This design was run with a modified .lib file in place of the original IHP SG13G2 PDK's. Gate delays, capacitances and power were changed (see the excerpt below), so these are not the results of the original IHP SG13G2. The PDK's .lef, .gds and wire RC files are unchanged.

## config.mk

```make
export PLATFORM = ihp-sg13g2
export DESIGN_NAME = pipeline_ctrl
export DESIGN_NICKNAME = d
export VERILOG_FILES = /design/src/rtl/pipeline_ctrl.sv
export SDC_FILE = /design/constraint.sdc
export NUM_CORES = 1
export LEC_CHECK = 0
export ABC_AREA = 1
export BUFFER_PORTS_ARGS = -buffer_cell sg13g2_buf_1
export CORE_AREA = 20 20 83 86
export DETAILED_ROUTE_END_ITERATION = 10
export DIE_AREA = 0 0 103 106
export LIB_FILES = /design/modified/sg13g2_stdcell_typ_1p20V_25C.lib
export PLACE_DENSITY = 0.51
export SYNTH_ARGS = -nofsm -noshare
export SYNTH_HDL_FRONTEND = slang
export SYNTH_SLANG_ARGS = --single-unit
export TNS_END_PERCENT = 30
```

## constraint.sdc

```tcl
create_clock -name clock -period 2.6 [get_ports clock]
set_input_delay 0.26 -clock clock [delete_from_list [all_inputs] [get_ports clock]]
set_output_delay 0.26 -clock clock [all_outputs]
set_load 0.05 [all_outputs]
```

## src/rtl/pipeline_ctrl.sv

```systemverilog
// ---------------------------------------------------------------------------
// pipeline_ctrl
// Hazard and sequencing controller for the 5-stage LEGv8 pipeline. It drives
// the write-enables, flushes and bubbles of the PC, IF/ID, ID/EX, EX/MEM and
// MEM/WB registers. It handles three cases:
//   - load-use stalls,
//   - variable-latency data-memory handshakes,
//   - taken-branch squashes (branches resolve in MEM).
//
// Optional build macro: STALL_COUNT_EN adds the stall_cycles output, which
// counts the cycles with pc_we=0 since reset and saturates at all-ones.
//
// Ports
//   clock, reset_n          rising-edge clock, asynchronous active-low reset
//   id_ex_memread/rd        load in EX and its destination register
//   if_id_rn/rm             source registers of the instruction in ID
//   ex_mem_branch/uncbr     conditional / unconditional branch in MEM
//   ex_mem_zero             ALU zero flag in MEM
//   ex_mem_memrd/memwr      load / store in MEM
//   dmem_ready              data memory completes the access this cycle
//   dmem_req                data memory access request
//   pc_we, pc_src           PC write enable, 1 = load the branch target
//   if_id_we, if_id_flush   IF/ID enable, IF/ID loads a NOP
//   id_ex_bubble            ID/EX loads zeroed control
//   ex_mem_we, ex_mem_flush EX/MEM enable, EX/MEM loads zeroed control
//   mem_wb_bubble           MEM/WB loads zeroed control
//   state                   current FSM state (RUN=0 LDSTALL=1 MEMWAIT=2 FLUSH=3)
//   stall_cycles            (STALL_COUNT_EN only) stall cycle counter
//
// Handshake: dmem_req/dmem_ready follow valid/ready semantics. An access
// completes in the cycle where dmem_req and dmem_ready are both 1. While
// dmem_req=1 and dmem_ready=0, the whole pipe is frozen in that same cycle.
// ---------------------------------------------------------------------------
module pipeline_ctrl #(
    parameter int LOAD_STALL_CYCLES = 1,
    parameter int ZERO_REG          = 31,
    parameter int CNT_W             = 32
) (
    input  logic             clock,
    input  logic             reset_n,
    input  logic             id_ex_memread,
    input  logic [4:0]       id_ex_rd,
    input  logic [4:0]       if_id_rn,
    input  logic [4:0]       if_id_rm,
    input  logic             ex_mem_branch,
    input  logic             ex_mem_uncbr,
    input  logic             ex_mem_zero,
    input  logic             ex_mem_memrd,
    input  logic             ex_mem_memwr,
    input  logic             dmem_ready,
    output logic             dmem_req,
    output logic             pc_we,
    output logic             pc_src,
    output logic             if_id_we,
    output logic             if_id_flush,
    output logic             id_ex_bubble,
    output logic             ex_mem_we,
    output logic             ex_mem_flush,
    output logic             mem_wb_bubble,
`ifdef STALL_COUNT_EN
    output logic [CNT_W-1:0] stall_cycles,
`endif
    output logic [1:0]       state
);

    typedef enum logic [1:0] {
        ST_RUN     = 2'd0,
        ST_LDSTALL = 2'd1,
        ST_MEMWAIT = 2'd2,
        ST_FLUSH   = 2'd3
    } state_e;

    localparam logic [4:0] ZERO_IDX  = 5'(ZERO_REG);
    // LDSTALL covers the stall cycles after the first one, which is taken in RUN.
    localparam logic [2:0] LD_EXTRA  = 3'(LOAD_STALL_CYCLES - 1);

    state_e     state_q, state_d;
    logic [2:0] ld_cnt_q, ld_cnt_d;
    logic       live_q;

    logic dec_dmem_req, dec_pc_we, dec_pc_src, dec_if_id_we, dec_if_id_flush;
    logic dec_id_ex_bubble, dec_ex_mem_we, dec_ex_mem_flush, dec_mem_wb_bubble;
    logic taken, hazard, mem_pending;
    logic [2:0] ld_cnt_dec;

    assign taken      = ex_mem_uncbr | (ex_mem_branch & ex_mem_zero);
    assign hazard     = id_ex_memread & (id_ex_rd != ZERO_IDX) &
                        ((id_ex_rd == if_id_rn) | (id_ex_rd == if_id_rm));
    assign ld_cnt_dec = ld_cnt_q - 3'd1;

    // In MEMWAIT the request is held until it completes. In every other state
    // the request follows the access in MEM.
    assign dec_dmem_req = (state_q == ST_MEMWAIT) | ex_mem_memrd | ex_mem_memwr;
    assign mem_pending  = dec_dmem_req & ~dmem_ready;

    always_comb begin
        dec_pc_we         = 1'b1;
        dec_pc_src        = 1'b0;
        dec_if_id_we      = 1'b1;
        dec_if_id_flush   = 1'b0;
        dec_id_ex_bubble  = 1'b0;
        dec_ex_mem_we     = 1'b1;
        dec_ex_mem_flush  = 1'b0;
        dec_mem_wb_bubble = 1'b0;
        state_d           = ST_RUN;
        ld_cnt_d          = ld_cnt_q;

        if (!live_q) begin
            ld_cnt_d = 3'd0;
        end else if (mem_pending) begin
            // Freeze the whole pipe. A branch in MEM waits for the release cycle.
            dec_pc_we         = 1'b0;
            dec_if_id_we      = 1'b0;
            dec_ex_mem_we     = 1'b0;
            dec_mem_wb_bubble = 1'b1;
            state_d           = ST_MEMWAIT;
            ld_cnt_d          = 3'd0;
        end else if (taken) begin
            dec_pc_src       = 1'b1;
            dec_if_id_flush  = 1'b1;
            dec_id_ex_bubble = 1'b1;
            dec_ex_mem_flush = 1'b1;
            state_d          = ST_FLUSH;
            ld_cnt_d         = 3'd0;
        end else if (state_q == ST_LDSTALL) begin
            dec_pc_we        = 1'b0;
            dec_if_id_we     = 1'b0;
            dec_id_ex_bubble = 1'b1;
            ld_cnt_d         = ld_cnt_dec;
            state_d          = (ld_cnt_dec == 3'd0) ? ST_RUN : ST_LDSTALL;
        end else if (hazard && (state_q != ST_FLUSH)) begin
            // In FLUSH the EX instruction is a squashed wrong-path one.
            dec_pc_we        = 1'b0;
            dec_if_id_we     = 1'b0;
            dec_id_ex_bubble = 1'b1;
            if (LOAD_STALL_CYCLES > 1) begin
                state_d  = ST_LDSTALL;
                ld_cnt_d = LD_EXTRA;
            end
        end
    end

    // live_q keeps every output at 0 from reset until the first edge after release.
    always_ff @(posedge clock or negedge reset_n) begin
        if (!reset_n) begin
            state_q  <= ST_RUN;
            ld_cnt_q <= 3'd0;
            live_q   <= 1'b0;
        end else begin
            state_q  <= state_d;
            ld_cnt_q <= ld_cnt_d;
            live_q   <= 1'b1;
        end
    end

    assign dmem_req      = live_q & dec_dmem_req;
    assign pc_we         = live_q & dec_pc_we;
    assign pc_src        = live_q & dec_pc_src;
    assign if_id_we      = live_q & dec_if_id_we;
    assign if_id_flush   = live_q & dec_if_id_flush;
    assign id_ex_bubble  = live_q & dec_id_ex_bubble;
    assign ex_mem_we     = live_q & dec_ex_mem_we;
    assign ex_mem_flush  = live_q & dec_ex_mem_flush;
    assign mem_wb_bubble = live_q & dec_mem_wb_bubble;
    assign state         = state_q;

`ifdef STALL_COUNT_EN
    logic [CNT_W-1:0] stall_cnt_q;

    always_ff @(posedge clock or negedge reset_n) begin
        if (!reset_n) begin
            stall_cnt_q <= '0;
        end else if (live_q && !dec_pc_we && (stall_cnt_q != {CNT_W{1'b1}})) begin
            stall_cnt_q <= stall_cnt_q + 1'b1;
        end
    end

    assign stall_cycles = stall_cnt_q;
`endif

endmodule

```

## ihp-sg13g2_excerpts/config.mk

```make
# Some lines of ihp-sg13g2/config.mk
# A value set with ?= is a default, which the design's own settings replace.
export DONT_USE_CELLS += \
sg13g2_lgcp_1 \
sg13g2_sighold \
sg13g2_slgcp_1 \
sg13g2_dfrbp_2
export IO_PLACER_V ?= Metal2
export IO_PLACER_H ?= Metal3
export MIN_ROUTING_LAYER    ?= Metal2
export MAX_ROUTING_LAYER    ?= Metal5
```

## ihp-sg13g2_excerpts/tech.lef

```lef
# Some lines of ihp-sg13g2/lef/sg13g2_tech.lef
LAYER Metal1
  TYPE ROUTING ;
  DIRECTION HORIZONTAL ;
  PITCH 0.42 ;
  WIDTH 0.16 ;
END Metal1
LAYER Metal2
  TYPE ROUTING ;
  DIRECTION VERTICAL ;
  PITCH 0.48 ;
  WIDTH 0.20 ;
END Metal2
LAYER Metal3
  TYPE ROUTING ;
  DIRECTION HORIZONTAL ;
  PITCH 0.42 ;
  WIDTH 0.20 ;
END Metal3
LAYER Metal4
  TYPE ROUTING ;
  DIRECTION VERTICAL ;
  PITCH 0.48 ;
  WIDTH 0.20 ;
END Metal4
LAYER Metal5
  TYPE ROUTING ;
  DIRECTION HORIZONTAL ;
  PITCH 0.42 ;
  WIDTH 0.20 ;
END Metal5
# Some lines of ihp-sg13g2/lef/sg13g2_stdcell.lef
SITE CoreSite
  CLASS CORE ;
  SIZE 0.48 BY 3.78 ;
END CoreSite
```

## ihp-sg13g2_excerpts/setRC.tcl

```tcl
# Some lines of ihp-sg13g2/setRC.tcl
# Resistance in kohm and capacitance in pF, per um of wire. Final timing uses extracted values instead.
set_layer_rc -layer Metal2 -resistance 2.53519E-03 -capacitance 1.69121E-04
set_layer_rc -layer Metal3 -resistance 1.54329E-03 -capacitance 1.82832E-04
set_layer_rc -layer Metal4 -resistance 6.31424E-04 -capacitance 1.66454E-04
set_layer_rc -layer Metal5 -resistance 6.84051E-04 -capacitance 8.57431E-05
set_wire_rc -signal -resistance 2.07259E-03 -capacitance 1.73072E-04
set_wire_rc -clock -resistance 2.48603E-03 -capacitance 1.44812E-04
```

## ihp-sg13g2_excerpts/modified/cells.lib

```liberty
/* Modified .lib (not the original IHP SG13G2 values) */
/* An excerpt, not the whole library; the values are the modified ones that the flow read. It holds,
   for a selection of cell families, the type with the most total area after synthesis (run 1). Some
   cells of the worst setup path after synthesis (run 1) are included. Delay tables are given for
   some arcs of that path, cut to the rows and columns near its slews and loads. Further tables are
   examples, with their first few index points only. Everything else is left out. */
/* /design/modified/sg13g2_stdcell_typ_1p20V_25C.lib (modified) */
library (sg13g2_stdcell_typ_1p20V_25C) {
  delay_model : table_lookup;
  capacitive_load_unit (1,pf);
  leakage_power_unit : "1pW";
  time_unit : "1ns";
  voltage_unit : "1V";
  nom_voltage : 1.2;
  power_lut_template (POWER_7x7ds1) {
    variable_1 : input_transition_time;
    variable_2 : total_output_net_capacitance;
  }
  lu_table_template (TIMING_DELAY_7x7ds1) {
    variable_1 : input_net_transition;
    variable_2 : total_output_net_capacitance;
  }
  power_lut_template (passive_POWER_7x1ds1) {
    variable_1 : input_transition_time;
  }
  cell (sg13g2_a21oi_2) {
    area : 14.5152;
    cell_leakage_power : 375.471;
    pin (Y) {
      direction : "output";
      function : "!((A1*A2)+B1)";
      timing () {
        related_pin : "A1";
        timing_sense : negative_unate;
        timing_type : combinational;
        cell_rise (TIMING_DELAY_7x7ds1) {
          index_1 ("0.0186, 0.0966");
          index_2 ("0.001, 0.0468, 0.078");
          values ( \
            "0.0772675, 0.323121, 0.486894", \
            "0.121809, 0.381716, 0.546321" \
          );
        }
      }
    }
    pin (A1) {
      direction : "input";
      capacitance : 0.00528987;
    }
    pin (A2) {
      direction : "input";
      capacitance : 0.00553305;
    }
    pin (B1) {
      direction : "input";
      capacitance : 0.0051325;
    }
  }
  cell (sg13g2_buf_1) {
    area : 7.2576;
    cell_leakage_power : 120.246;
    pin (X) {
      direction : "output";
      function : "A";
      timing () {
        related_pin : "A";
        timing_sense : positive_unate;
        timing_type : combinational;
        cell_rise (TIMING_DELAY_7x7ds1) {
          index_1 ("0.3294, 0.6408, 1.263");
          index_2 ("0.0234, 0.039, 0.0648");
          values ( \
            "0.3973, 0.482525, 0.622882", \
            "0.488056, 0.572549, 0.712729", \
            "0.617737, 0.702078, 0.841138" \
          );
        }
      }
    }
    pin (A) {
      direction : "input";
      capacitance : 0.00183335;
    }
  }
  cell (sg13g2_dfrbpq_1) {
    area : 48.9888;
    cell_leakage_power : 745.353;
    pin (Q) {
      direction : "output";
      function : "IQ";
      timing () {
        related_pin : "CLK";
        timing_sense : non_unate;
        timing_type : rising_edge;
        cell_rise (TIMING_DELAY_7x7ds1) {
          index_1 ("0.0186, 0.0966, 0.174");
          index_2 ("0.0234, 0.039, 0.0648, 0.108");
          values ( \
            "0.230418, 0.275467, 0.350212, 0.474535", \
            "0.27009, 0.315259, 0.389632, 0.514038", \
            "0.29666, 0.341818, 0.416179, 0.540546" \
          );
        }
      }
    }
    pin (CLK) {
      direction : "input";
      capacitance : 0.00290816;
      internal_power () {
        rise_power (passive_POWER_7x1ds1) {
          index_1 ("0.0186, 0.0966, 0.174");
          values ( \
            "0.0178958, 0.01727, 0.0173128" \
          );
        }
      }
    }
    pin (D) {
      direction : "input";
      capacitance : 0.0014906;
    }
    pin (RESET_B) {
      direction : "input";
      capacitance : 0.00534099;
    }
    ff (IQ,IQN) {
      clear : "RESET_B'";
      clocked_on : "CLK";
      next_state : "D";
    }
  }
  cell (sg13g2_inv_1) {
    area : 5.4432;
    cell_leakage_power : 92.6147;
    pin (Y) {
      direction : "output";
      function : "!(A)";
    }
    pin (A) {
      direction : "input";
      capacitance : 0.00260938;
    }
  }
  cell (sg13g2_inv_2) {
    area : 7.2576;
    pin (Y) {
      direction : "output";
      function : "!(A)";
      timing () {
        related_pin : "A";
        timing_sense : negative_unate;
        timing_type : combinational;
        cell_fall (TIMING_DELAY_7x7ds1) {
          index_1 ("0.174, 0.3294, 0.6408, 1.263");
          index_2 ("0.001, 0.0468, 0.078");
          values ( \
            "0.0713173, 0.250975, 0.324716", \
            "0.0895284, 0.335114, 0.429962", \
            "0.114202, 0.459455, 0.588279", \
            "0.146664, 0.631595, 0.816194" \
          );
        }
      }
    }
    pin (A) {
      direction : "input";
      capacitance : 0.00516414;
    }
  }
  cell (sg13g2_nand2_1) {
    area : 7.2576;
    cell_leakage_power : 82.0581;
    pin (Y) {
      direction : "output";
      function : "!(A*B)";
      timing () {
        related_pin : "A";
        timing_sense : negative_unate;
        timing_type : combinational;
        cell_rise (TIMING_DELAY_7x7ds1) {
          index_1 ("0.0186, 0.0966");
          index_2 ("0.001, 0.0234, 0.039");
          values ( \
            "0.0327139, 0.125079, 0.187338", \
            "0.0629361, 0.186499, 0.250979" \
          );
        }
      }
    }
    pin (A) {
      direction : "input";
      capacitance : 0.00279935;
    }
    pin (B) {
      direction : "input";
      capacitance : 0.00288878;
    }
  }
  cell (sg13g2_nor2_1) {
    area : 7.2576;
    cell_leakage_power : 90.3866;
    pin (Y) {
      direction : "output";
      function : "!(A+B)";
      timing () {
        related_pin : "B";
        timing_sense : negative_unate;
        timing_type : combinational;
        cell_fall (TIMING_DELAY_7x7ds1) {
          index_1 ("0.0186, 0.0966, 0.174");
          index_2 ("0.001, 0.0234");
          values ( \
            "0.0276428, 0.0929132", \
            "0.0544276, 0.150924", \
            "0.0687249, 0.194238" \
          );
        }
      }
      internal_power () {
        related_pin : "B";
        rise_power (POWER_7x7ds1) {
          index_1 ("0.0186, 0.0966");
          index_2 ("0.001, 0.0234, 0.039");
          values ( \
            "0.00212556, 0.00252312, 0.00252551", \
            "0.00204618, 0.0022821, 0.0023159" \
          );
        }
      }
    }
    pin (A) {
      direction : "input";
      capacitance : 0.00304068;
    }
    pin (B) {
      direction : "input";
      capacitance : 0.00291906;
    }
  }
  cell (sg13g2_o21ai_1) {
    area : 9.072;
    cell_leakage_power : 177.296;
    pin (Y) {
      direction : "output";
      function : "!((A1+A2)*B1)";
      timing () {
        related_pin : "A1";
        timing_sense : negative_unate;
        timing_type : combinational;
        cell_rise (TIMING_DELAY_7x7ds1) {
          index_1 ("0.0186, 0.0966, 0.174");
          index_2 ("0.001, 0.0234");
          values ( \
            "0.0815466, 0.272825", \
            "0.116325, 0.312359", \
            "0.138938, 0.346193" \
          );
        }
      }
    }
    pin (A1) {
      direction : "input";
      capacitance : 0.00354013;
    }
    pin (A2) {
      direction : "input";
      capacitance : 0.00350763;
    }
    pin (B1) {
      direction : "input";
      capacitance : 0.00337011;
    }
  }
  cell (sg13g2_tiehi) {
    area : 7.2576;
    cell_leakage_power : 101.035;
    pin (L_HI) {
      direction : "output";
      function : "1";
    }
  }
  cell (sg13g2_xnor2_1) {
    area : 14.5152;
    cell_leakage_power : 311.627;
    pin (Y) {
      direction : "output";
      function : "!(A^B)";
      timing () {
        related_pin : "A";
        timing_sense : non_unate;
        timing_type : combinational;
        cell_rise (TIMING_DELAY_7x7ds1) {
          index_1 ("0.0186, 0.0966");
          index_2 ("0.001, 0.0234");
          values ( \
            "0.0679951, 0.233019", \
            "0.102422, 0.273229" \
          );
        }
      }
      internal_power () {
        related_pin : "B";
        rise_power (POWER_7x7ds1) {
          index_1 ("0.0186, 0.0966");
          index_2 ("0.001, 0.0234");
          values ( \
            "0.00763647, 0.00760474", \
            "0.00731277, 0.00746412" \
          );
        }
      }
    }
    pin (A) {
      direction : "input";
      capacitance : 0.00579044;
    }
    pin (B) {
      direction : "input";
      capacitance : 0.00524096;
    }
  }
}
```

# results with the modified .lib
Yosys cells after proc, flatten, opt, wreduce, memory -nomap -nowiden
Index checks and enable logic that the tools add are counted.

word-level totals
  input port bits = 24
  output and inout bits = 11
  register bits after elaboration = 6
  word-level logic and storage cells = 54

cells by class
  add/subtract/negate cells = 1
  muxes and demuxes = 26
  equality and inequality tests = 7
  reductions and logical operators = 2
  bitwise gates (word level) = 15

operators with widths
  operator                                                                  count
  1-bit 2-to-1 mux                                                          19
  3-bit 2-to-1 mux                                                          4
  1-bit AND                                                                 10
  5-bit == test                                                             2
  2-bit 2-to-1 mux                                                          3
  5-bit inequality test (second input constant)                             1
  4-bit by 1-bit inequality test with 1-bit output (second input constant)  1
  1-bit bitwise OR                                                          4
  3-bit logical NOT                                                         1
  3-bit by 1-bit subtractor with 3-bit output (second input constant)       1
  2-bit by 1-bit == test with 1-bit output (second input constant)          1
  2-bit == test (second input constant)                                     1
  2-bit inequality test (second input constant)                             1
  1-bit logical AND                                                         1
  1-bit NOT                                                                 1

Depth between registers and ports, before layout
Gate-level depths: netlist (run 1).

  word-level depth = 10
  depth in mapped cells = 11
  mapped depth without buffers = 10

Least setup slack after synthesis (run 1)
Ideal clock, no wire load.

  kind = register -> output
  start = reg state_q[0] (netlist: state[0])
  end = out if_id_flush
  data required time = 2340 ps
  path buffers = 1
  stages on the path, launching flop included = 8
  data arrival time = 2168 ps
  slack = 172 ps
  path through = dfrbpq_1 nor2_1 nor3_2 nor2_1 nor2_2 inv_2 nor2_1 buf_1

between the ends
  cells in the longest elaborated chain, start to end = 7

ends and longest elaborated chain
  item                           line  source
  start, declared                77    state_e state_q, state_d;
  start signal, assigned         150   state_q <= state_d;
  2-bit == test                  93    assign dec_dmem_req = (state_q == ST_MEMWAIT) | ex_mem_memrd | ex_mem_memwr;
  1-bit bitwise OR (2 in a row)  93
  1-bit AND                      94    assign mem_pending = dec_dmem_req & ~dmem_ready;
  1-bit 2-to-1 mux (2 in a row)  n/a
  1-bit AND                      n/a
  end, declared                  55    output logic if_id_flush,

No other way between the ends.

Worst setup path in the final report (run 1)
  start = in id_ex_rd[1]
  end = out pc_we

between the ends
  cells in the longest elaborated chain, start to end = 10
  elaborated cells on any way between the ends = 13
  classes of those cells = eq/ne (3); mux (5); bitwise (4); reduce/logical (1)

ends and longest elaborated chain
  item                                                    line    source
  start, declared                                         42      input logic [4:0] id_ex_rd,
  5-bit inequality test or 5-bit == test (tied branches)  87, 88
  1-bit AND or 1-bit bitwise OR (tied branches)           87, 88
  1-bit AND (*)                                           87      assign hazard = id_ex_memread & (id_ex_rd != ZERO_IDX) &
  1-bit logical AND (*)                                   131     end else if (hazard && (state_q != ST_FLUSH)) begin
  1-bit 2-to-1 mux (*)                                    131
  1-bit 2-to-1 mux (*)                                    125     end else if (state_q == ST_LDSTALL) begin
  1-bit 2-to-1 mux (*)                                    118     end else if (taken) begin
  1-bit 2-to-1 mux (*)                                    110     end else if (mem_pending) begin
  1-bit 2-to-1 mux (*)                                    108     if (!live_q) begin
  1-bit AND (*)                                           157     assign pc_we = live_q & dec_pc_we;
  end, declared                                           52      output logic pc_we,

Mark *: on every way between the ends. The rest lies on a longest branch, timed or not.

Use of the excerpt's cells after synthesis (run 1)
instances and area
  cell                          count  total area (sq um)
  dfrbpq_1                      6      293.9
  nor2_1                        16     116.1
  xnor2_1                       5      72.6
  a21oi_2                       3      43.5
  nand2_1                       6      43.5
  inv_1                         7      38.1
  buf_1                         3      21.8
  o21ai_1                       2      18.1
  inv_2                         2      14.5
  tiehi                         1      7.3
  types not in the excerpt (9)  23     241.3
  all cells                     74     910.8

Cell delays on the worst setup path before layout (run 1)
Ideal clock, no wire load.

launch
  kind = register -> output
  launch clock arrival = 0.0000 ns

arcs
  cell      arc       transitions   slew at the input (ns)  load capacitance (pF)  cell delay (ns)  output arrival (ns)
  dfrbpq_1  CLK -> Q  rise -> rise  0.0000                  0.0590                 0.3241           0.3241
  nor2_1    A -> Y    rise -> fall  0.2557                  0.0054                 0.1243           0.4484
  nor3_2    C -> Y    fall -> rise  0.0863                  0.0060                 0.1129           0.5612
  nor2_1    B -> Y    rise -> fall  0.1057                  0.0080                 0.0874           0.6487
  nor2_2    B -> Y    fall -> rise  0.0605                  0.0631                 0.2946           0.9432
  inv_2     A -> Y    rise -> fall  0.3447                  0.0085                 0.1316           1.0748
  nor2_1    B -> Y    fall -> rise  0.1059                  0.0537                 0.4818           1.5566
  buf_1     A -> X    rise -> rise  0.5688                  0.0500                 0.6115           2.1681

end of the path
  data arrival time = 2.1681 ns
  data required time = 2.3400 ns
  slack = 0.1719 ns

# results with the modified .lib
==> out/results.ini, run 1 <==
[die]
coreArea_um2=3774
rows=16
tapCellCount=0
die_x_um=103
start_util=0.2413
dieArea_um2=10920
die_h_um=106
io_pins=35

[routing]
drtPass1Iterations=2
metal2_length_mm=1.229
avgViaCountPerCell=4.583
vias=495
routed_wl_mm=2.199
wl_metal3_um=949
route.detailed.wl_per_inst_um=20.36
drc=0
ant_nets=0
route.metal4.wl_um=19
first_iter_violations=25

[timing]
max_freq_mhz=523.4
clock_skew_ns=0.0005968
finalHoldViolCount=0
setup_viol=0
period_needed_ns=1.911
fin_setup_tns_ns=0
drv_slew=0
max_slew_margin=0.8193
period_share=0.7348
worst_pin_slew_ns=0.4530
drv_fanout=0
rsz0062_at_grt=no

[synthesis]
yosysSeqAreaShare=0.3227
synth.distinct_cells=19
yosys_warnings=1
ys_seq_elements=6
syn_area_per_cell_um2=12.31
syn_inst=74
mappedNetlistArea_um2=910.8
synthesis.nets=98

[final_layout]
diodes=0
area_delta_synth_final_pct=27.69
seq_area_um2=293.9
drive_gt1_frac=0.1204
final_common_cell=buf_1
multi_input_area_um2=535.2
fin_nets=134
final_cell_mix=34 x buf_1, 16 x nor2_1, 9 x nor2b_1, 7 x inv_1
fill_cells=272
fin_cells=108

[clock_network]
cts_buffers=3
cts_resized=0
worstSkewPairLatency_ns=0.29
clock-root-buffer=buf_2
cts.htree.levels=1
clkSinkCount=6
cts_setup_buffers=0
clockBufferDepth=2
clkTransAtPathRegs_ns=0.07
cts_tree=done
ctsHoldBuffers=0

[run]
maxCapViolations=0

[global_routing]
grt_max_degree=7
grt_pass1_vias=551
grt_pass1_wl_mm=3.384
grt_usage=0.02919
grt-ovfl-total=0
antenna_found_initial=0

[placement]
numPlacedInstances=105
placement.io_buffers=34
gp_congestion=0.5299
dp_hpwl_mm=2.001

[worst_setup_path]
rrSetupSlack_ns=1.51
cp_max_fo=4
crit_path_end_kind=output port
critPathLaunchType=primary input
worstSetupPathType=primary input to output port
worstPathArrival_ns=1.65
crit_required_ns=2.34

[status]
status=finished, final reports clean

[power_and_ir_drop]
p_leak_uw=0.2781
power_density_nw_per_um2=276.9
ir_drop_mv=1.532

[worst_hold_path]
worstHoldPathType=primary input to flop

==> final timing paths <==
check                            start           to  cells past startpoint
min                         dmem_ready     state[1]                      4
max reg2reg                   state[1]  ld_cnt_q[1]                      7
max in group asynchronous      reset_n     state[0]                      1
min in group asynchronous      reset_n  ld_cnt_q[1]                      1
min reg2reg                ld_cnt_q[2]  ld_cnt_q[2]                      2
max                        id_ex_rd[1]        pc_we                     10
==> critical path: stages <==
cell	delay (ns)
buf_1	0.20
xor2_1	0.19
nor2_1	0.06
nor2b_1	0.10
nor2_1	0.10
nor2b_2	0.06
nor2b_1	0.07
nor2b_1	0.05
nor2b_1	0.08
buf_1	0.46
==> registers in the layout (all words and copies together) (netlist names) <==
signal / count
live_q: 1
state: 2
ld_cnt_q: 3
==> power breakdown <==
part,switching [µW],internal (µW)
registers,1.13,205
logic,40.7,26.0
clock network,19.1,30.3
==> Yosys cell counts <==
master     n  area share
a21oi_1    2       0.020
a21oi_2    3       0.048
buf_1      3       0.024
dfrbpq_1   6        0.32
inv_1      7       0.042
inv_2      2       0.016
nand2_1    6       0.048
nand2_2    2       0.024
nand3_1    3       0.030
nor2_1    16        0.13
nor2_2     1       0.012
nor2b_1    9       0.090
nor2b_2    1       0.014
nor3_1     1       0.010
nor3_2     1       0.018
o21ai_1    2       0.020
tiehi      1      0.0080
xnor2_1    5       0.080
xor2_1     3       0.048
==> metrics by stage <==
| step | instance area [µm²] | power, µW | setup slack [ns] | hold slack, ns | utilization |
|---|---|---|---|---|---|
| after floorplan | 910.8 | 255.0 | 0.1719 | 0.3609 | - |
| after global placement | 1136 | 277.3 | 0.6921 | 0.3913 | 0.3010 |
| after detailed placement | 1136 | 277.7 | 0.6633 | 0.3934 | 0.3010 |
| after CTS | 1163 | 324.8 | 0.6537 | 0.3554 | 0.3082 |
| after global routing | 1163 | 334.8 | 0.5021 | 0.3675 | 0.3082 |
| final | 1163 | 322.1 | 0.6894 | 0.3637 | 0.3082 |
==> cell type report <==
type                    count  area share
tie cells                   1    0.006240
multi-input cells          55      0.4602
clock buffers               3     0.02340
repair buffers             34      0.2122
flip-flops and latches      6      0.2527
inverters                   9     0.04524
==> routing by layer <==
| layer | global-route usage | share of wire | vias up |
|---|---|---|---|
| Metal1 | - | - | 295 |
| Metal2 | 0.06943 | 0.56 | 196 |
| Metal3 | 0.05003 | 0.43 | 4 |
| Metal4 | 0 | 0.0086 | 0 |
| Metal5 | 0 | 0 | - |
==> cells by family after synthesis <==
group,share of synthesized area
simple gates,0.3725
compound gates,0.08765
other cells,0.007968
flops,0.3227
buf+inv,0.08167
xor+xnor,0.1275
Note: power is estimated with default switching activity, not from simulation.
==> run 2, diff against run 1 <==
==> constraint.sdc (replaced) <==
create_clock -name clock -period 1.89 [get_ports clock]
set_input_delay 0.189 -clock clock [delete_from_list [all_inputs] [get_ports clock]]
set_output_delay 0.189 -clock clock [all_outputs]
set_load 0.05 [all_outputs]
# results with the modified .lib
==> run 2 against run 1 <==
  * Hold slack got worse by 0.063 ns
  * Critical path type is now flop to output port
  * Sequential share of layout area down 0.31 points
  * Sequential power increased by 38%
  * Core utilization rose by 0.77 points
  * Flip-flop and latch count unchanged
  * Largest power group unchanged
  * Critical path depth is 2 lower
  * Highest routed layer is now Metal3
  * Die area stayed put
  * Worst setup slack worse by 0.52 ns
  * Design area is 2.5% higher
  * Combinational power grew 44%
  * Via count grew 2.4%
  * Final cell count up 0.93%
==> out/results.ini, run 2 (synthesized netlist as in run 1, its figures left out) <==
[global_routing]
grt_pass1_vias=534  ; -3.1%
grt_pass1_wl_mm=3.628  ; +7.2%
grt-ovfl-total=0  ; unchanged
antenna_found_initial=0  ; unchanged
grt_max_degree=7  ; unchanged
grt_usage=0.03121  ; +0.002023

[worst_setup_path]
rr_endpoint=ld_cnt_q[0]
worstPathArrival_ns=1.53  ; -0.12 ns
crit_required_ns=1.70  ; -0.64 ns
r2r_cells=7  ; unchanged
crit_path_end_kind=output port
rrSetupSlack_ns=0.80  ; -0.71 ns
reg2reg_from=state[1]
worstSetupPathType=flop to output port
critPathLaunchType=flop
cp_max_fo=4  ; unchanged

[worst_hold_path]
min_from=dmem_ready
whs_endpoint=state[1]
min_path_cells=4  ; unchanged
worstHoldPathType=primary input to flop

[power_and_ir_drop]
power_density_nw_per_um2=386.3  ; +40%
p_total_uw=460.5  ; +43%
ir_drop_mv=6.466  ; +320%
p_leak_uw=0.2708  ; -2.6%

[clock_network]
cts.htree.levels=1  ; unchanged
clockBufferDepth=2  ; unchanged
ctsHoldBuffers=0  ; unchanged
cts_tree=done
worstSkewPairLatency_ns=0.32  ; +0.03 ns
cts_buffers=3  ; unchanged
cts_setup_buffers=0  ; unchanged
clkSinkCount=6  ; unchanged
clock-root-buffer=buf_2
clkTransAtPathRegs_ns=0.07  ; about the same

[final_layout]
largest_reg_flops=3  ; unchanged
final_cell_mix=29 x buf_1, 15 x nor2_1, 9 x buf_2, 8 x nor2b_1, 7 x inv_1
regMostFlops=ld_cnt_q
diodes=0  ; unchanged
area_delta_synth_final_pct=30.88
final_common_cell=buf_1
drive_gt1_frac=0.2110  ; +0.09064
fin_nets=134  ; unchanged
fin_util=0.3159  ; +0.007692

[timing]
rsz0062_at_grt=yes
drv_slew=0  ; unchanged
period_needed_ns=1.718
setup_viol=0  ; unchanged
max_slew_margin=0.8232  ; +0.003871
drv_fanout=0  ; unchanged
finalHoldViolCount=0  ; unchanged
period_share=0.9088
max_freq_mhz=582.2
clock_skew_ns=0.01784  ; +0.01725 ns
worst_pin_slew_ns=0.4433  ; -0.009704 ns

[placement]
placement.io_buffers=34  ; unchanged
dp_hpwl_mm=2.040  ; +2.0%
gp_congestion=0.5427  ; +2.4%

[routing]
ant_nets=0  ; unchanged
route.detailed.wl_per_inst_um=21.10  ; +3.6%
drtPass1Iterations=3  ; +1
first_iter_violations=21  ; -16%
wl_metal3_mm=1.005  ; +5.9%
routed_wl_mm=2.300  ; +4.6%
avgViaCountPerCell=4.651  ; +1.5%
metal2_length_mm=1.294  ; +5.3%
route.metal4.wl_um=0  ; -100%
vias=507  ; +2.4%
drc=0  ; unchanged

[die]
die_x_um=103  ; unchanged
dieArea_um2=10920  ; unchanged
start_util=0.2413  ; unchanged
coreArea_um2=3774  ; unchanged
die_h_um=106  ; unchanged
rows=16  ; unchanged
tapCellCount=0  ; unchanged
io_pins=35  ; unchanged

[status]
status=finished, final reports clean

[run]
maxCapViolations=0  ; unchanged

[run 2: cell count changes in the layout (fill, tap and decap cells not counted), sizes merged]
cell  delta
buf      +1
[run 2: area by class of cell]
class	instances	area, µm²
timing repair buffer	34	257.6
sequential	6	297.6
tie	1	7.258
fill	283	2582
inverter	9	52.62
multi-input combinational	55	542.5
clock buffer	4	34.47
[run 2: worst max path at each step]
stage,startpoint,end,slack [ns]
4_1_cts,state[1],pc_src,0.02
6_report,state[1],pc_src,0.17
3_5_place_dp,id_ex_rd[4],pc_we,0.13
2_1_floorplan,state[1],if_id_flush,0.008
5_1_grt,state[1],pc_src,-0.01
3_3_place_gp,id_ex_rd[1],if_id_we,0.15
[run 2: routing by layer]
metal   GRT usage  part of all wire  up-vias
Metal1          -                 -      297
Metal2    0.08184              0.56      210
Metal3    0.04806              0.44        0
Metal4          0                 0        0
Metal5          0                 0        -
[run 2: critical path: stages (launching register included)]
cell and delay (ns):
dfrbpq_2 0.21, inv_2 0.05, nor2_1 0.05, nor3_2 0.10, nor2_1 0.09, nor2_2 0.15
inv_2 0.11, nor2_2 0.10, buf_2 0.35
[run 2: through the flow]
stage	instances	TNS (ns)	worst slack (ns)	hold WS, ns	area, µm²
after global placement	105	0	0.1455	0.3871	1147
final	109	0	0.1725	0.3007	1192
after floorplan	74	0	0.007770	0.2899	970.7
after global routing	109	-0.02764	-0.01119	0.3154	1192
after detailed placement	105	0	0.1332	0.3771	1147
after CTS	109	0	0.01998	0.2934	1181
[run 2: power breakdown]
group,switching [µW],internal [µW],total (µW)
Sequential,1.58,282,284
Clock,31.0,49.6,80.9
Combinational,56.9,38.8,95.7
Total,89.5,371,461
[run 2: what timing repair did]
action / 4_1_cts / 5_1_grt
hold endpoints to repair: 0 / 0
endpoints found under the setup margin: 0 / 6
resized for setup: 0 / 6
==> run 3, diff against run 2 <==
--- a/config.mk
+++ b/config.mk
@@ -11,7 +11,7 @@
 export DETAILED_ROUTE_END_ITERATION = 10
 export DIE_AREA = 0 0 103 106
 export LIB_FILES = /design/modified/sg13g2_stdcell_typ_1p20V_25C.lib
-export PLACE_DENSITY = 0.51
+export PLACE_DENSITY_LB_ADDON = 0.2
 export SYNTH_ARGS = -nofsm -noshare
 export SYNTH_HDL_FRONTEND = slang
 export SYNTH_SLANG_ARGS = --single-unit
# results with the modified .lib
==> run 3 against run 2 <==
  * Clock skew decreased by 0.016 ns
  * Wire length shrank 7.6%
  * Die area is the same
  * Total power decreased by 2.8%
  * Sequential power about the same
  * Clock power shrank 14%
  * Hold slack got worse by 0.012 ns
  * Via count decreased by 5.1%
  * Sequential share of layout area rose by 0.23 points
  * Maximum frequency is 2.0% lower
  * Largest cell class unchanged
==> out/results.ini, run 3 (synthesized netlist as in run 1, its figures left out) <==
[routing]
drtPass1Iterations=4  ; +1
metal2_length_mm=1.186  ; -8.3%
ant_nets=0  ; unchanged
route.detailed.wl_per_inst_um=19.69  ; -6.7%
drc=0  ; unchanged
routed.top_layer=Metal3
routed_wl_mm=2.126  ; -7.6%
vias=481  ; -5.1%
wl_metal3_um=939  ; -6.6%
avgViaCountPerCell=4.454  ; -4.2%
first_iter_violations=12  ; -43%
route.metal4.wl_um=0  ; unchanged

[final_layout]
area_delta_synth_final_pct=29.68
fin_cells=108  ; -0.92%
fin_util=0.3130  ; -0.002884
final_common_cell=buf_1
drive_gt1_frac=0.1944  ; -0.01656
finalInstanceArea_um2=1181  ; -0.91%
fin_nets=134  ; unchanged
final_cell_mix=30 x buf_1, 15 x nor2_1, 8 x nor2b_1, 7 x inv_1, 7 x buf_2
regMostFlops=ld_cnt_q
diodes=0  ; unchanged
largest_reg_flops=3  ; unchanged

[global_routing]
grt_max_degree=7  ; unchanged
grt_pass1_vias=552  ; +3.4%
grt-ovfl-total=0  ; unchanged
antenna_found_initial=0  ; unchanged
grt_usage=0.02909  ; -0.002119
grt_pass1_wl_mm=3.420  ; -5.7%

[clock_network]
cts_tree=done
clkTransAtPathRegs_ns=0.08  ; about the same
cts.htree.levels=1  ; unchanged
cts_setup_buffers=0  ; unchanged
cts_buffers=3  ; unchanged
cts_resized=0  ; unchanged
ctsHoldBuffers=0  ; unchanged
worstSkewPairLatency_ns=0.30  ; -0.02 ns
clockBufferDepth=2  ; unchanged
clock-root-buffer=buf_2
clkSinkCount=6  ; unchanged

[placement]
placement.io_buffers=34  ; unchanged
numPlacedInstances=105  ; unchanged
place_area_um2=1147  ; unchanged
gp_congestion=0.5402  ; -0.46%
dp_hpwl_mm=1.917  ; -6.0%

[power_and_ir_drop]
swShare=0.1898  ; -0.004557
power_frac_seq=0.635  ; +0.018
p_total_uw=447.8  ; -2.8%
clkPwrFrac=0.156  ; -0.020
internal_power_uw=362.5  ; -2.2%
p_leak_uw=0.2774  ; +2.4%
power_density_nw_per_um2=379.1  ; -1.9%
ir_drop_mv=2.510  ; -61%
p_sw_uw=84.97  ; -5.1%
p_comb_frac=0.209  ; about the same

[worst_setup_path]
worstSetupPathType=flop to output port
crit_required_ns=1.70  ; about the same
crit_path_end_kind=output port
critPathLaunchType=flop
cp_max_fo=4  ; unchanged
worstPathArrival_ns=1.56  ; +0.03 ns

[timing]
worst_pin_slew_ns=0.4401  ; -0.003215 ns
clock_skew_ns=0.002128  ; -0.01571 ns
max_slew_margin=0.8245  ; +0.001282
rsz0062_at_grt=yes
period_share=0.9275  ; +0.01875
drv_fanout=0  ; unchanged
drv_slew=0  ; unchanged
hold_slack_ns=0.2886  ; -0.01210 ns
setup_viol=0  ; unchanged
period_needed_ns=1.753  ; +0.03543 ns
max_freq_mhz=570.5  ; -2.0%
finalHoldViolCount=0  ; unchanged

[status]
status=finished, final reports clean

[die]
start_util=0.2413  ; unchanged
die_h_um=106  ; unchanged
rows=16  ; unchanged
die_x_um=103  ; unchanged
coreArea_um2=3774  ; unchanged
dieArea_um2=10920  ; unchanged
tapCellCount=0  ; unchanged
io_pins=35  ; unchanged

[run]
maxCapViolations=0  ; unchanged

[worst_hold_path]
worstHoldPathType=primary input to flop

-- run 3: cell types whose count changed in the layout (fill, tap and decap cells not counted) --
| cell | delta |
|---|---|
| buf_2 | -2 |
| buf_1 | +1 |
-- run 3: through the flow --
stage               worst slack (ns)  setup TNS (ns)
finish                        0.1370               0
global placement              0.1369               0
global route                -0.02378        -0.06923
CTS                          0.02912               0
detailed placement            0.1420               0
floorplan                   0.007770               0
-- run 3: area by class of cell --
class | instances | area (µm²)
sequential | 6 | 297.6
inverter | 9 | 52.62
timing repair buffer | 34 | 254.0
clock buffer | 3 | 27.22
tie | 1 | 7.258
fill | 273 | 2593
multi-input combinational | 55 | 542.5
-- run 3: worst paths after layout --
kind / start / end / slack, ns / cells after the start
max in group asynchronous: reset_n / ld_cnt_q[0] / 1.47 / 1
max reg2reg: state[1] / ld_cnt_q[1] / 0.78 / 7
min reg2reg: ld_cnt_q[2] / ld_cnt_q[2] / 0.41 / 2
min: dmem_ready / state[1] / 0.29 / 4
min in group asynchronous: reset_n / state[0] / 0.40 / 1
max: state[1] / if_id_we / 0.14 / 7
-- run 3: power groups by stage --
stage / Sequential (µW) / Combinational (µW) / Clock (µW)
2_1_floorplan: 296 / 66.9 / 0
3_3_place_gp: 291 / 93.6 / 0
3_5_place_dp: 291 / 93.4 / 0
4_1_cts: 284 / 93.7 / 71.3
5_1_grt: 284 / 103 / 75.5
6_report: 284 / 93.4 / 69.9
-- run 3: routing by layer --
layer	global-route usage	vias to the layer above
Metal5	0	-
Metal4	0	0
Metal2	0.07724	186
Metal1	-	295
Metal3	0.04411	0
-- run 3: critical path, cell delays in order, from the launching register on --
cell,delay [ns]
dfrbpq_2,0.21
inv_2,0.05
nor2_1,0.06
nor3_2,0.11
nor2_1,0.10
nor2_2,0.15
nor2b_2,0.18
buf_1,0.41
